`config.mk`:
```
export PLATFORM = ihp-sg13g2
export DESIGN_NAME = mppc_acq_sequencer
export DESIGN_NICKNAME = d
export VERILOG_FILES = /design/src/rtl/mppc_acq_sequencer.sv
export SDC_FILE = /design/constraint.sdc
export NUM_CORES = 1
export LEC_CHECK = 0
export BUFFER_PORTS_ARGS = -buffer_cell sg13g2_buf_4
export CORE_UTILIZATION = 54
export DETAILED_ROUTE_END_ITERATION = 6
export PLACE_DENSITY = 0.75
export SKIP_LAST_GASP = 1
export SYNTH_ARGS = -nofsm -noshare
export SYNTH_HDL_FRONTEND = slang
export SYNTH_SLANG_ARGS = --single-unit
export TNS_END_PERCENT = 30
```
`constraint.sdc`:
```
create_clock -name clk -period 2.5 [get_ports clk]
set_clock_uncertainty 0.05 [all_clocks]
set_input_delay 0.125 -clock clk [delete_from_list [all_inputs] [get_ports clk]]
set_output_delay 0.125 -clock clk [all_outputs]
set_load 0.05 [all_outputs]
```
`src/rtl/mppc_acq_sequencer.sv`:
```
// mppc_acq_sequencer: gated dark-count acquisition run controller with saturating accumulation
// Ports: clk/rst (sync, active-high); start/abort requests; gate_ticks/n_runs config latched on start;
// count_in from the external counter; counter_clr/counter_en drive that counter; busy/run_idx report
// progress; acc_out/overflow/result_valid present the total, released by result_ack.
module mppc_acq_sequencer #(
  parameter int CNT_W    = 27,
  parameter int ACC_W    = 32,
  parameter int TICK_DIV = 100000,
  parameter int SETTLE   = 4
) (
  input  logic             clk,
  input  logic             rst,
  input  logic             start,
  input  logic             abort,
  input  logic [15:0]      gate_ticks,
  input  logic [7:0]       n_runs,
  input  logic [CNT_W-1:0] count_in,
  output logic             counter_clr,
  output logic             counter_en,
  output logic             busy,
  output logic [7:0]       run_idx,
  output logic [ACC_W-1:0] acc_out,
  output logic             overflow,
  output logic             result_valid,
  input  logic             result_ack
);
  localparam int PW = TICK_DIV > 1 ? $clog2(TICK_DIV) : 1;
  localparam int SW = SETTLE > 1 ? $clog2(SETTLE) : 1;
  localparam int MW = (ACC_W > CNT_W ? ACC_W : CNT_W) + 1;
  typedef enum logic [2:0] {ST_IDLE, ST_CLEAR, ST_GATE, ST_SETTLE, ST_ACCUM, ST_DONE} state_t;
  state_t           state_q, state_d;
  logic [15:0]      gate_q, gate_d, tick_q, tick_d;
  logic [7:0]       runs_q, runs_d, run_idx_q, run_idx_d;
  logic [PW-1:0]    presc_q, presc_d;
  logic [SW-1:0]    settle_q, settle_d;
  logic [ACC_W-1:0] acc_q, acc_d;
  logic             ovf_q, ovf_d, busy_c, carry;
  logic [MW-1:0]    sum;
  assign busy_c = state_q inside {ST_CLEAR, ST_GATE, ST_SETTLE, ST_ACCUM};
  assign sum    = MW'(acc_q) + MW'(count_in);
  // any bit at or above ACC_W means the total no longer fits
  assign carry  = |sum[MW-1:ACC_W];
  always_comb begin
    state_d   = state_q;
    gate_d    = gate_q;
    runs_d    = runs_q;
    run_idx_d = run_idx_q;
    tick_d    = tick_q;
    presc_d   = presc_q;
    settle_d  = '0;
    acc_d     = acc_q;
    ovf_d     = ovf_q;
    case (state_q)
      ST_IDLE: if (start && !abort) begin
        state_d   = ST_CLEAR;
        gate_d    = gate_ticks;
        runs_d    = n_runs == 8'd0 ? 8'd1 : n_runs;
        run_idx_d = '0;
        acc_d     = '0;
        ovf_d     = 1'b0;
      end
      ST_CLEAR: begin
        state_d = gate_q == 16'd0 ? ST_SETTLE : ST_GATE;
        tick_d  = '0;
        presc_d = '0;
      end
      ST_GATE: begin
        presc_d = presc_q == PW'(TICK_DIV - 1) ? '0 : presc_q + PW'(1);
        tick_d  = presc_q == PW'(TICK_DIV - 1) ? tick_q + 16'd1 : tick_q;
        state_d = presc_q == PW'(TICK_DIV - 1) && tick_q + 16'd1 == gate_q ? ST_SETTLE : ST_GATE;
      end
      ST_SETTLE: begin
        settle_d = settle_q + SW'(1);
        state_d  = settle_q == SW'(SETTLE - 1) ? ST_ACCUM : ST_SETTLE;
      end
      ST_ACCUM: begin
        acc_d     = carry ? '1 : sum[ACC_W-1:0];
        ovf_d     = ovf_q | carry;
        state_d   = run_idx_q + 8'd1 < runs_q ? ST_CLEAR : ST_DONE;
        run_idx_d = run_idx_q + 8'd1 < runs_q ? run_idx_q + 8'd1 : run_idx_q;
      end
      ST_DONE: if (result_ack) begin
        state_d   = ST_IDLE;
        run_idx_d = '0;
      end
      default: state_d = ST_IDLE;
    endcase
    // abort discards whatever this cycle would have done, keeping the partial total
    if (abort && busy_c) begin
      state_d   = ST_IDLE;
      run_idx_d = '0;
      acc_d     = acc_q;
      ovf_d     = ovf_q;
    end
  end
  always_ff @(posedge clk) begin
    if (rst) begin
      state_q   <= ST_IDLE;
      gate_q    <= '0;
      runs_q    <= '0;
      run_idx_q <= '0;
      tick_q    <= '0;
      presc_q   <= '0;
      settle_q  <= '0;
      acc_q     <= '0;
      ovf_q     <= 1'b0;
    end else begin
      state_q   <= state_d;
      gate_q    <= gate_d;
      runs_q    <= runs_d;
      run_idx_q <= run_idx_d;
      tick_q    <= tick_d;
      presc_q   <= presc_d;
      settle_q  <= settle_d;
      acc_q     <= acc_d;
      ovf_q     <= ovf_d;
    end
  end
  assign counter_clr  = state_q == ST_CLEAR;
  assign counter_en   = state_q == ST_GATE;
  assign busy         = busy_c;
  assign result_valid = state_q == ST_DONE;
  assign run_idx      = run_idx_q;
  assign acc_out      = acc_q;
  assign overflow     = ovf_q;
endmodule
```
==> out/qor.txt, run 1 <==
status -> finished with violations
failing checks -> fanout limit
clock insertion delay at the later pin of the skew report -> 0.30 ns
Reg clk slew, reported paths -> 0.03 ns
WL/cell -> 21.81 microns
GP Congestion -> 0.5158
Post-Place Worst Slack -> 0.09051 ns
Slew @ Worst Pin -> 0.5066 ns
Slew Limit Headroom -> 79.80%
crit-path max FO -> 8
CP Launch Type -> flip-flop
Final Critical Period -> 2.304 ns
cells after synthesis -> 973
Lkg Pwr -> 0.5950 uW
Yosys cell types -> 39
DIE AREA -> 36,750 sq um
setup ws final -> 0.1958 ns
Iter 0 DRT Violations -> 323
Worst Path Required -> 2.62 ns
share of cells above drive strength 1 -> 11.54%
largest net degree at the start of global routing -> 17
Tot GR Track Use -> 9.487%
Design Area, Final -> 16,020 sq um
post-synthesis sequential area ratio -> 38.06%
final worst-path cycle share -> 92.17%
Max Slew Vio Count -> 0
Clock power frac -> 35.2%
most common cell after layout, fill and taps aside -> a21oi_1
DR pass1 iterations -> 5
die height -> 191.7 microns
CTS Sinks -> 103
Ys Warns -> 1
NetSw -> 735.7 uW
Starting Density -> 54.84%
I/O Buffers -> 100
initial antenna violation count -> 0
total CTS buffers -> 17
Switching Fraction -> 17.78%
GRT Residual Overflow -> 0
core area -> 24,180 sq um
Final Net Count -> 1,228
Final Hold Fails -> 0
CTS tree -> built
combinational power share -> 9.3%
max-fanout violation count -> 1
Total Neg Setup Slack -> 0 ns
top cells by area, synth -> dfrbpq_1 38%, a21oi_1 7.9%, o21ai_1 7.7%
area leader, netlist -> dfrbpq_1
IO Pins -> 101
Max-Cap Viols -> 0
RSZ-0062 raised after global routing -> yes
hpwl dp -> 19,900 microns
Root Driver -> buf_8
tap cells -> 0
drc violations -> 0
f_max -> 434.0 MHz
WL final -> 25,720 microns
post-synthesis sequential element count -> 103
vias -> 6,856
critical setup path kind -> reg -> reg
Worst Path Arrival -> 2.42 ns
Row Count -> 41
first-pass GRT wire length -> 41,330 microns
DR vias/cell -> 5.815
synthesized area -> 13,260 sq um
CP Capture Type -> flip-flop
Internal -> 3401 uW
die width -> 191.7 microns
Pwr Density -> 258.3 nW/um^2
Clock Tree Buf Depth -> 2
most frequent cells in the layout -> 116 x a21oi_1, 113 x o21ai_1, 111 x nand2_1
Layout Area Growth over Synthesis -> 20.82%
Min-Delay Path Class -> in -> reg
Final ANT Viol Nets -> 0
part of the power in registers -> 55.5%
area of placed instances -> 14,810 sq um
VDD IR max -> 0.008094 V
number of global-route vias before repair -> 6,858
Synth Area per Inst -> 13.63 sq um
Final Setup Violations -> 0
CTS H-tree depth -> 4
diode count -> 0
Yosys top cell area share -> 38.06%
[metal layers]
metal,track usage (%),vias to the layer above,routed length (microns)
Metal1,-,3705,-
Metal5,0,-,2
Metal4,0,2,462
Metal3,15.49,103,11410
Metal2,23.23,3046,13840
[registers in the layout (all words and copies together), names as in the netlist]
signal / flops
runs_q: 8
acc_out: 32
presc_q: 17
settle_q: 2
overflow: 1
run_idx: 8
gate_q: 16
tick_q: 16
state_q: 3
[path summary, 6_finish.rpt]
check | start | to | slack [ns] | cells after the start
setup / recovery | run_idx[2] | run_idx[3] | 0.20 | 12
hold / removal | count_in[0] | acc_out[0] | 0.04 | 4
setup reg to reg | run_idx[2] | run_idx[3] | 0.20 | 12
hold reg to reg | overflow | overflow | 0.26 | 2
[timing repair]
item	4_1_cts	5_1_grt
gates resized for setup	0	4
setup buffers	0	1
hold endpoints to repair	26	0
endpoints found under the setup margin	0	23
hold buffers	24	0
[power groups by stage]
stage	registers (uW)	clock network [uW]	logic (uW)
after floorplan	2320	0	238
after global placement	2320	0	350
after detailed placement	2320	0	354
after CTS	2300	1490	379
after global routing	2300	1550	425
final	2300	1460	383
[Yosys cell counts, drive strengths merged]
library cell  number
nand2            113
dfrbpq           103
nand4              8
buf               89
nand3             34
nor3              26
and3               7
a22oi             17
nor2             105
or3                1
and2              24
a221oi            16
or2               15
xnor2             34
nand2b            26
a21o               9
and4               9
inv               37
nor2b             12
or4                9
tiehi              1
xor2              18
a21oi            120
o21ai            113
nor4              15
mux2               3
nand3b             9
[metrics by stage]
stage | power (uW) | utilization, % | std cells | hold WS, ns
3_3_place_gp | 2666 | 61.27 | 1128 | 0.2306
6_report | 4137 | 66.25 | 1179 | 0.04255
4_1_cts | 4164 | 66.19 | 1178 | 0.02605
5_1_grt | 4273 | 66.25 | 1179 | 0.01779
3_5_place_dp | 2671 | 61.27 | 1128 | 0.2483
2_1_floorplan | 2553 | - | 1075 | 0.1808
[cells by family after synthesis]
logic type | Yosys count | share of synthesized area (%)
AND/OR/NAND/NOR | 413 | 26.96
AO/OA/AOI/OAI | 275 | 20.13
buffers and inverters | 126 | 8.691
flip-flops | 103 | 38.06
XOR/XNOR | 52 | 5.693
multiplexers | 3 | 0.4106
other | 1 | 0.05474
[worst max-delay path, cell delays in order, from the launching register on]
cell	delay (ns)
dfrbpq_1	0.26
inv_1	0.08
a221oi_1	0.15
nor3_1	0.13
a21oi_2	0.10
o21ai_1	0.08
a221oi_1	0.25
nand3_1	0.14
a221oi_1	0.22
nand2_1	0.15
o21ai_1	0.31
a21oi_1	0.14
o21ai_1	0.11
[cell type report]
class / count / area (sq um)
tie cells: 103 / 747.5
repair buffers: 167 / 2168
inverters: 37 / 203.2
clock inverters: 9 / 48.99
flip-flops and latches: 103 / 5046
multi-input cells: 743 / 7054
clock buffers: 17 / 749.3
fillers: 1273 / 8159
No activity file was read; power rests on OpenSTA's default activity.
==> run 2, diff against run 1 <==
--- a/config.mk
+++ b/config.mk
@@ -5,10 +5,11 @@
 export SDC_FILE = /design/constraint.sdc
 export NUM_CORES = 1
 export LEC_CHECK = 0
+export ABC_AREA = 1
 export BUFFER_PORTS_ARGS = -buffer_cell sg13g2_buf_4
 export CORE_UTILIZATION = 54
 export DETAILED_ROUTE_END_ITERATION = 6
-export PLACE_DENSITY = 0.75
+export PLACE_DENSITY = 0.76
 export SKIP_LAST_GASP = 1
 export SYNTH_ARGS = -nofsm -noshare
 export SYNTH_HDL_FRONTEND = slang
==> run 2 against run 1 <==
Effect of this change: the run still ends with fanout limit unresolved; sequential share of layout area up 1.0 points; critical endpoint is now acc_out[18]; critical path depth rose by 16; synthesized cell count down 9.0%; first-iteration DRC count fell by 9.6%; area after synthesis fell by 11%.
==> out/qor.txt, run 2 <==
GP Congestion -> 0.5211 (+1.0%)
clock insertion delay at the later pin of the skew report -> 0.30 ns (about the same)
post-synthesis sequential element count -> 103 (unchanged)
diode count -> 0 (unchanged)
crit-path max FO -> 4 (-4)
GRT Residual Overflow -> 0 (unchanged)
delay of the slowest cell on the worst path -> 0.20 ns (-0.11 ns)
failing checks -> fanout limit
Slew @ Worst Pin -> 0.3315 ns (-0.1751 ns)
Final Net Count -> 1,217 (-0.90%)
DIE AREA -> 33,490 sq um (-8.9%)
FF-to-FF setup slack -> 0.09 ns (-0.10 ns)
DR vias/cell -> 5.229 (-10%)
Yosys cell types -> 30 (-23%)
cells after synthesis -> 885 (-9.0%)
WL/cell -> 19.61 microns (-10%)
IO Pins -> 101 (unchanged)
initial antenna violation count -> 0 (unchanged)
Row Count -> 38 (-7.3%)
tap cells -> 0 (unchanged)
drc violations -> 0 (unchanged)
final core utilization -> 73.38% (+7.1 points)
Final Setup Violations -> 0 (unchanged)
post-synthesis sequential area ratio -> 42.66% (+4.6 points)
CP Depth -> 28 (+16)
CTS tree -> built
die width -> 183 microns (-4.5%)
Ys Warns -> 1 (unchanged)
core area -> 21,170 sq um (-12%)
Worst Path Arrival -> 2.53 ns (+0.11 ns)
Lkg Pwr -> 0.4508 uW (-24%)
Min-Delay Path Class -> in -> reg
cell with the most instances after synthesis -> nand2_1
max reg flops -> 32 (unchanged)
Slew Limit Headroom -> 86.78% (+7.0 points)
delay-heaviest family, CP -> simple AND/OR/NAND/NOR gates
CTS Sinks -> 103 (unchanged)
Worst Path Required -> 2.63 ns (about the same)
largest family of logic cells by synthesized area -> simple AND/OR/NAND/NOR gates
FILL cells -> 1,009 (-21%)
Reg clk slew, reported paths -> 0.03 ns (about the same)
synthesized area -> 11,830 sq um (-11%)
CTS H-tree depth -> 4 (unchanged)
CP endpoint -> acc_out[18]
area leader, netlist -> dfrbpq_1
Final ANT Viol Nets -> 0 (unchanged)
DR pass1 iterations -> 4 (-1)
Max-Cap Viols -> 0 (unchanged)
mux share of post-synthesis cell area -> 0% (-0.41 points)
Final Hold Fails -> 0 (unchanged)
largest net degree at the start of global routing -> 17 (unchanged)
Yosys top cell area share -> 42.66% (+4.6 points)
Inst Count DP -> 1,099 (-2.6%)
simple-gate area share of the yosys netlist -> 25.62% (-1.3 points)
first-pass GRT wire length -> 36,730 microns (-11%)
vias -> 6,107 (-11%)
I/O Buffers -> 100 (unchanged)
Max Slew Vio Count -> 0 (unchanged)
Non-Filler Instances -> 1,168 (-0.93%)
Most used DFF post-synth -> dfrbpq_1
RSZ-0062 raised after global routing -> yes
top cells by area, synth -> dfrbpq_1 43%, nand2_1 10%, a21oi_1 7.0%
most frequent cells in the layout -> 167 x nand2_1, 128 x inv_1, 103 x tiehi
VDD IR max -> 0.009439 V (+17%)
number of global-route vias before repair -> 6,207 (-9.5%)
Post-Place Worst Slack -> 0.05246 ns (-0.03805 ns)
CP Launch Type -> flip-flop
Synth Area per Inst -> 13.37 sq um (-1.9%)
final worst-path cycle share -> 96.35% (+4.2 points)
CP most frequent cell -> nand2_2
Critical Path Source -> acc_out[1]
total CTS buffers -> 17 (unchanged)
WP buf/inv -> 9 (+8)
Worst path slowest cell -> dfrbpq_2
Compound-Gate Fraction of Synth Area -> 17.26% (-2.9 points)
f_max -> 415.2 MHz (-4.3%)
Root Driver -> buf_8
WL final -> 22,900 microns (-11%)
Final Critical Period -> 2.409 ns (+0.1045 ns)
Clock Tree Buf Depth -> 2 (unchanged)
CP Capture Type -> flip-flop
Iter 0 DRT Violations -> 292 (-9.6%)
max-fanout violation count -> 1 (unchanged)
hpwl dp -> 17,660 microns (-11%)
die height -> 183 microns (-4.5%)
Pwr Density -> 332.1 nW/um^2 (+29%)
XOR/XNOR share of the synthesized area -> 6.750% (+1.1 points)
Starting Density -> 55.88% (+1.0 points)
share of cells above drive strength 1 -> 14.73% (+3.2 points)
cell count of the worst reg-to-reg path -> 28 (+16)
Layout Area Growth over Synthesis -> 31.31%
critical setup path kind -> reg -> reg
Worst R2R End -> acc_out[18]
status -> finished with violations
Tot GR Track Use -> 9.258% (-0.23 points)
reg-to-reg startpoint -> acc_out[1]
most common cell after layout, fill and taps aside -> nand2_1
setup ws final -> 0.09130 ns (-0.1045 ns)
synth cell count leaders -> 167 x nand2_1, 119 x inv_1, 103 x dfrbpq_1, 91 x a21oi_1, 81 x nor2_1
run 2: changes by cell type after synthesis, sizes merged, moves of 8 or more:
cell,change
o21ai,-47
inv,+83
nor2,-16
a221oi,-14
nand2,+73
a21oi,-19
nand3b,-9
and2,-23
a22oi,-9
buf,-61
or4,-8
a21o,+19
nand2b,-16
and4,-9
run 2: metrics by stage:
step	hold WS, ns	cell area, sq um	setup TNS (ns)	power, uW
6_report	0.01505	15530	0	5158
5_1_grt	0.01006	15530	-2.384	5391
4_1_cts	0.004382	15180	0	5162
3_5_place_dp	0.2331	14060	0	3678
3_3_place_gp	0.2310	14060	0	3665
2_1_floorplan	0.2018	12570	0	3298
run 2: cells by family (layout without fill, tap and decap cells):
| group | Yosys count | after routing |
|---|---|---|
| AO/OA/AOI/OAI | 205 | 205 |
| other | 1 | 103 |
| buffers and inverters | 148 | 329 |
| flip-flops | 103 | 103 |
| XOR/XNOR | 55 | 55 |
| AND/OR/NAND/NOR | 373 | 373 |
run 2: layout make-up:
| class | instances | area [sq um] | share of cell area (%) |
|---|---|---|---|
| Inverter | 120 | 655.0 | 4.217 |
| Sequential cell | 103 | 5049 | 32.51 |
| Clock buffer | 17 | 749.3 | 4.825 |
| Clock inverter | 9 | 48.99 | 0.3154 |
| Multi-Input combinational cell | 633 | 5900 | 37.99 |
| Tie cell | 103 | 747.5 | 4.813 |
| Timing Repair Buffer | 183 | 2380 | 15.33 |
run 2: worst min path at each step:
stage	start	to	slack, ns	cells after the start
floorplan	n_runs[0]	runs_q[0]	0.20	2
global placement	presc_q[10]	presc_q[10]	0.23	2
detailed placement	settle_q[0]	settle_q[0]	0.23	1
CTS	gate_ticks[15]	gate_q[15]	0.004	3
global route	n_runs[2]	runs_q[2]	0.01	3
finish	n_runs[2]	runs_q[2]	0.02	3
run 2: per-layer routing:
| layer | part of all wire, % | vias up | wire length [microns] | GRT usage, % |
|---|---|---|---|---|
| Metal4 | 1.5 | 0 | 341 | 0.04018 |
| Metal3 | 41 | 83 | 9449 | 13.99 |
| Metal2 | 57 | 2637 | 13110 | 24.12 |
| Metal5 | 0 | - | 0 | 0 |
| Metal1 | - | 3387 | - | - |
run 2: worst register-to-register path: cells and delay by family (launching register included):
kind | cells | stage delay (ns)
AOI/OAI and AO/OA | 3 | 0.35
xor gates and xnor gates | 1 | 0.11
buffers and inverters | 9 | 0.60
DFF | 1 | 0.20
and+or+nand+nor | 15 | 0.99
run 2: repair_timing:
item,CTS,global route
endpoints found under the setup margin,0,34
setup buffers,0,21
endpoints found under the hold margin,21,2
gates resized for setup,0,24
hold buffers,20,2
run 2: power by group:
part / total (uW) / switching [uW] / internal, uW
Combinational: 1170 / 761 / 411
Sequential: 2530 / 74.0 / 2450
Clock: 1460 / 490 / 968
==> run 3, diff against run 2 <==
--- a/config.mk
+++ b/config.mk
@@ -7,9 +7,12 @@
 export LEC_CHECK = 0
 export ABC_AREA = 1
 export BUFFER_PORTS_ARGS = -buffer_cell sg13g2_buf_4
-export CORE_UTILIZATION = 54
+export CELL_PAD_IN_SITES_DETAIL_PLACEMENT = 0
+export CELL_PAD_IN_SITES_GLOBAL_PLACEMENT = 1
+export CORE_ASPECT_RATIO = 0.7
+export CORE_UTILIZATION = 45
 export DETAILED_ROUTE_END_ITERATION = 6
-export PLACE_DENSITY = 0.76
+export PLACE_DENSITY = 0.81
 export SKIP_LAST_GASP = 1
 export SYNTH_ARGS = -nofsm -noshare
 export SYNTH_HDL_FRONTEND = slang
==> run 3 against run 2 <==
Effect of this change: the flow still finishes with violations (fanout limit); sequential cell count stayed put; die area increased by 17%; utilization decreased by 13 points; global-route usage is 1.1 points lower; sequential power about the same; largest cell class unchanged; setup slack improved by 0.092 ns; combinational power barely moved; clock-buffer cell count did not move; critical path type unchanged; first-iteration DRC count decreased by 32%; maximum frequency rose by 4.0%; worst hold slack improved by 0.0028 ns.
==> out/qor.txt, run 3 (same netlist as run 2, synthesis figures left out) <==
die height -> 170.6 microns (-6.8%)
CP Capture Type -> flip-flop
Worst Path Required -> 2.63 ns (about the same)
FF-to-FF setup slack -> 0.18 ns (+0.09 ns)
hpwl dp -> 18,810 microns (+6.5%)
max-fanout violation count -> 1 (unchanged)
most frequent cells in the layout -> 167 x nand2_1, 128 x inv_1, 104 x buf_4
Slew @ Worst Pin -> 0.3022 ns (-0.02923 ns)
Iter 0 DRT Violations -> 199 (-32%)
Pwr Density -> 335.7 nW/um^2 (+1.1%)
largest net degree at the start of global routing -> 17 (unchanged)
part of the power in registers -> 48.7% (-0.3 points)
Worst R2R End -> acc_out[25]
Final Critical Period -> 2.317 ns (-0.09157 ns)
combinational power share -> 23.0% (+0.3 points)
Worst Hold Launch -> gate_ticks[5]
Final ANT Viol Nets -> 0 (unchanged)
initial antenna violation count -> 0 (unchanged)
DR vias/cell -> 5.148 (-1.5%)
CTS tree -> built
Final Setup Violations -> 0 (unchanged)
first-pass GRT wire length -> 37,860 microns (+3.1%)
WL final -> 23,810 microns (+4.0%)
hold path cells -> 3 (unchanged)
IO Pins -> 101 (unchanged)
Root Driver -> buf_8
reg-to-reg startpoint -> acc_out[1]
core area -> 25,590 sq um (+21%)
tap cells -> 0 (unchanged)
delay of the slowest cell on the worst path -> 0.20 ns (about the same)
Layout Area Growth over Synthesis -> 30.82%
Worst Path Arrival -> 2.44 ns (-0.09 ns)
crit-path max FO -> 7 (+3)
Max-Cap Viols -> 0 (unchanged)
Min-Delay Path Class -> in -> reg
DR pass1 iterations -> 4 (unchanged)
number of global-route vias before repair -> 6,374 (+2.7%)
Lkg Pwr -> 0.7163 uW (+59%)
WL/cell -> 20.31 microns (+3.6%)
Slew Limit Headroom -> 87.95% (+1.2 points)
share of cells above drive strength 1 -> 14.25% (-0.48 points)
Inst Count DP -> 1,101 (+0.18%)
clock insertion delay at the later pin of the skew report -> 0.30 ns (about the same)
die width -> 228.8 microns (+25%)
Clock Tree Buf Depth -> 2 (unchanged)
CP Launch Type -> flip-flop
total CTS buffers -> 17 (unchanged)
Power, Total -> 5194 uW (+0.69%)
critical setup path kind -> reg -> reg
Row Count -> 35 (-7.9%)
Non-Filler Instances -> 1,172 (+0.34%)
Starting Density -> 46.22% (-9.7 points)
drc violations -> 0 (unchanged)
NetSw -> 1361 uW (+2.7%)
cell count of the worst reg-to-reg path -> 28 (unchanged)
Reg clk slew, reported paths -> 0.03 ns (about the same)
diode count -> 0 (unchanged)
Clock power frac -> 28.4% (about the same)
Max Slew Vio Count -> 0 (unchanged)
most common cell after layout, fill and taps aside -> nand2_1
Final Net Count -> 1,221 (+0.33%)
hold worst-path end -> gate_q[5]
Tot GR Track Use -> 8.200% (-1.1 points)
GP Congestion -> 0.5100 (-2.1%)
GRT Residual Overflow -> 0 (unchanged)
WHS -> 0.01784 ns (+0.002788 ns)
vias -> 6,034 (-1.2%)
RSZ-0062 raised after global routing -> yes
CP most frequent cell -> nand2_2
f_max -> 431.6 MHz (+4.0%)
Final Hold Fails -> 0 (unchanged)
I/O Buffers -> 100 (unchanged)
Internal -> 3832 uW (about the same)
status -> finished with violations
Switching Fraction -> 26.20% (+0.51 points)
Total Neg Setup Slack -> 0 ns (unchanged)
final worst-path cycle share -> 92.69% (-3.7 points)
failing checks -> fanout limit
max reg flops -> 32 (unchanged)
Worst path slowest cell -> dfrbpq_2
CTS Sinks -> 103 (unchanged)
CTS H-tree depth -> 4 (unchanged)
DIE AREA -> 39,040 sq um (+17%)
VDD IR max -> 0.01111 V (+18%)
run 3: power groups by stage:
stage	logic (uW)	clock network (uW)	registers (uW)
5_1_grt	1340	1560	2540
3_3_place_gp	1160	0	2550
6_report	1190	1470	2530
4_1_cts	1190	1500	2530
3_5_place_dp	1160	0	2550
2_1_floorplan	697	0	2600
run 3: metal layers:
layer | vias up | GRT usage (%) | wire length [microns] | share of wire (%)
Metal3 | 60 | 15.22 | 11690 | 49
Metal1 | 3384 | - | - | -
Metal2 | 2590 | 17.74 | 11700 | 49
Metal4 | 0 | 0 | 425 | 1.8
Metal5 | - | 0 | 0 | 0
run 3: repair_timing:
action / in CTS / in global routing
setup buffers: 0 / 22
pin swaps: 0 / 10
gates cloned: 0 / 0
setup endpoints to repair: 2 / 35
hold endpoints to repair: 23 / 0
resized for setup: 1 / 13
hold buffers: 23 / 0
run 3: how the worst max path moves through the flow:
stage / start / end / cells past startpoint / slack [ns]
2_1_floorplan: acc_out[0] / acc_out[1] / 27 / 0.20
3_3_place_gp: count_in[0] / acc_out[1] / 27 / 0.06
3_5_place_dp: acc_out[1] / acc_out[10] / 26 / 0.007
4_1_cts: acc_out[1] / acc_out[25] / 27 / 0.02
5_1_grt: tick_q[1] / state_q[0] / 25 / -0.07
6_report: acc_out[1] / acc_out[25] / 28 / 0.18
run 3: cell type report:
type                    count  area (sq um)
clock buffers              17         749.3
clock inverters             9         48.99
fillers                  1411         10120
inverters                 120         655.0
multi-input cells         633          5884
flip-flops and latches    103          5051
tie cells                 103         747.5
repair buffers            187          2337
run 3: critical path: cells and delay by family (launching register included):
kind                   cells  cell delay [ns]
and+or+nand+nor           22             1.38
DFF                        1             0.20
AOI/OAI and AO/OA          4             0.35
buffers and inverters      2             0.20
run 3: per-stage QoR:
stage	utilization [%]	area, sq um	setup slack, ns
6_report	60.46	15470	0.1829
5_1_grt	60.46	15470	-0.07332
4_1_cts	59.59	15250	0.01803
3_5_place_dp	54.99	14070	0.007138
3_3_place_gp	54.99	14070	0.06206
2_1_floorplan	-	12570	0.2003
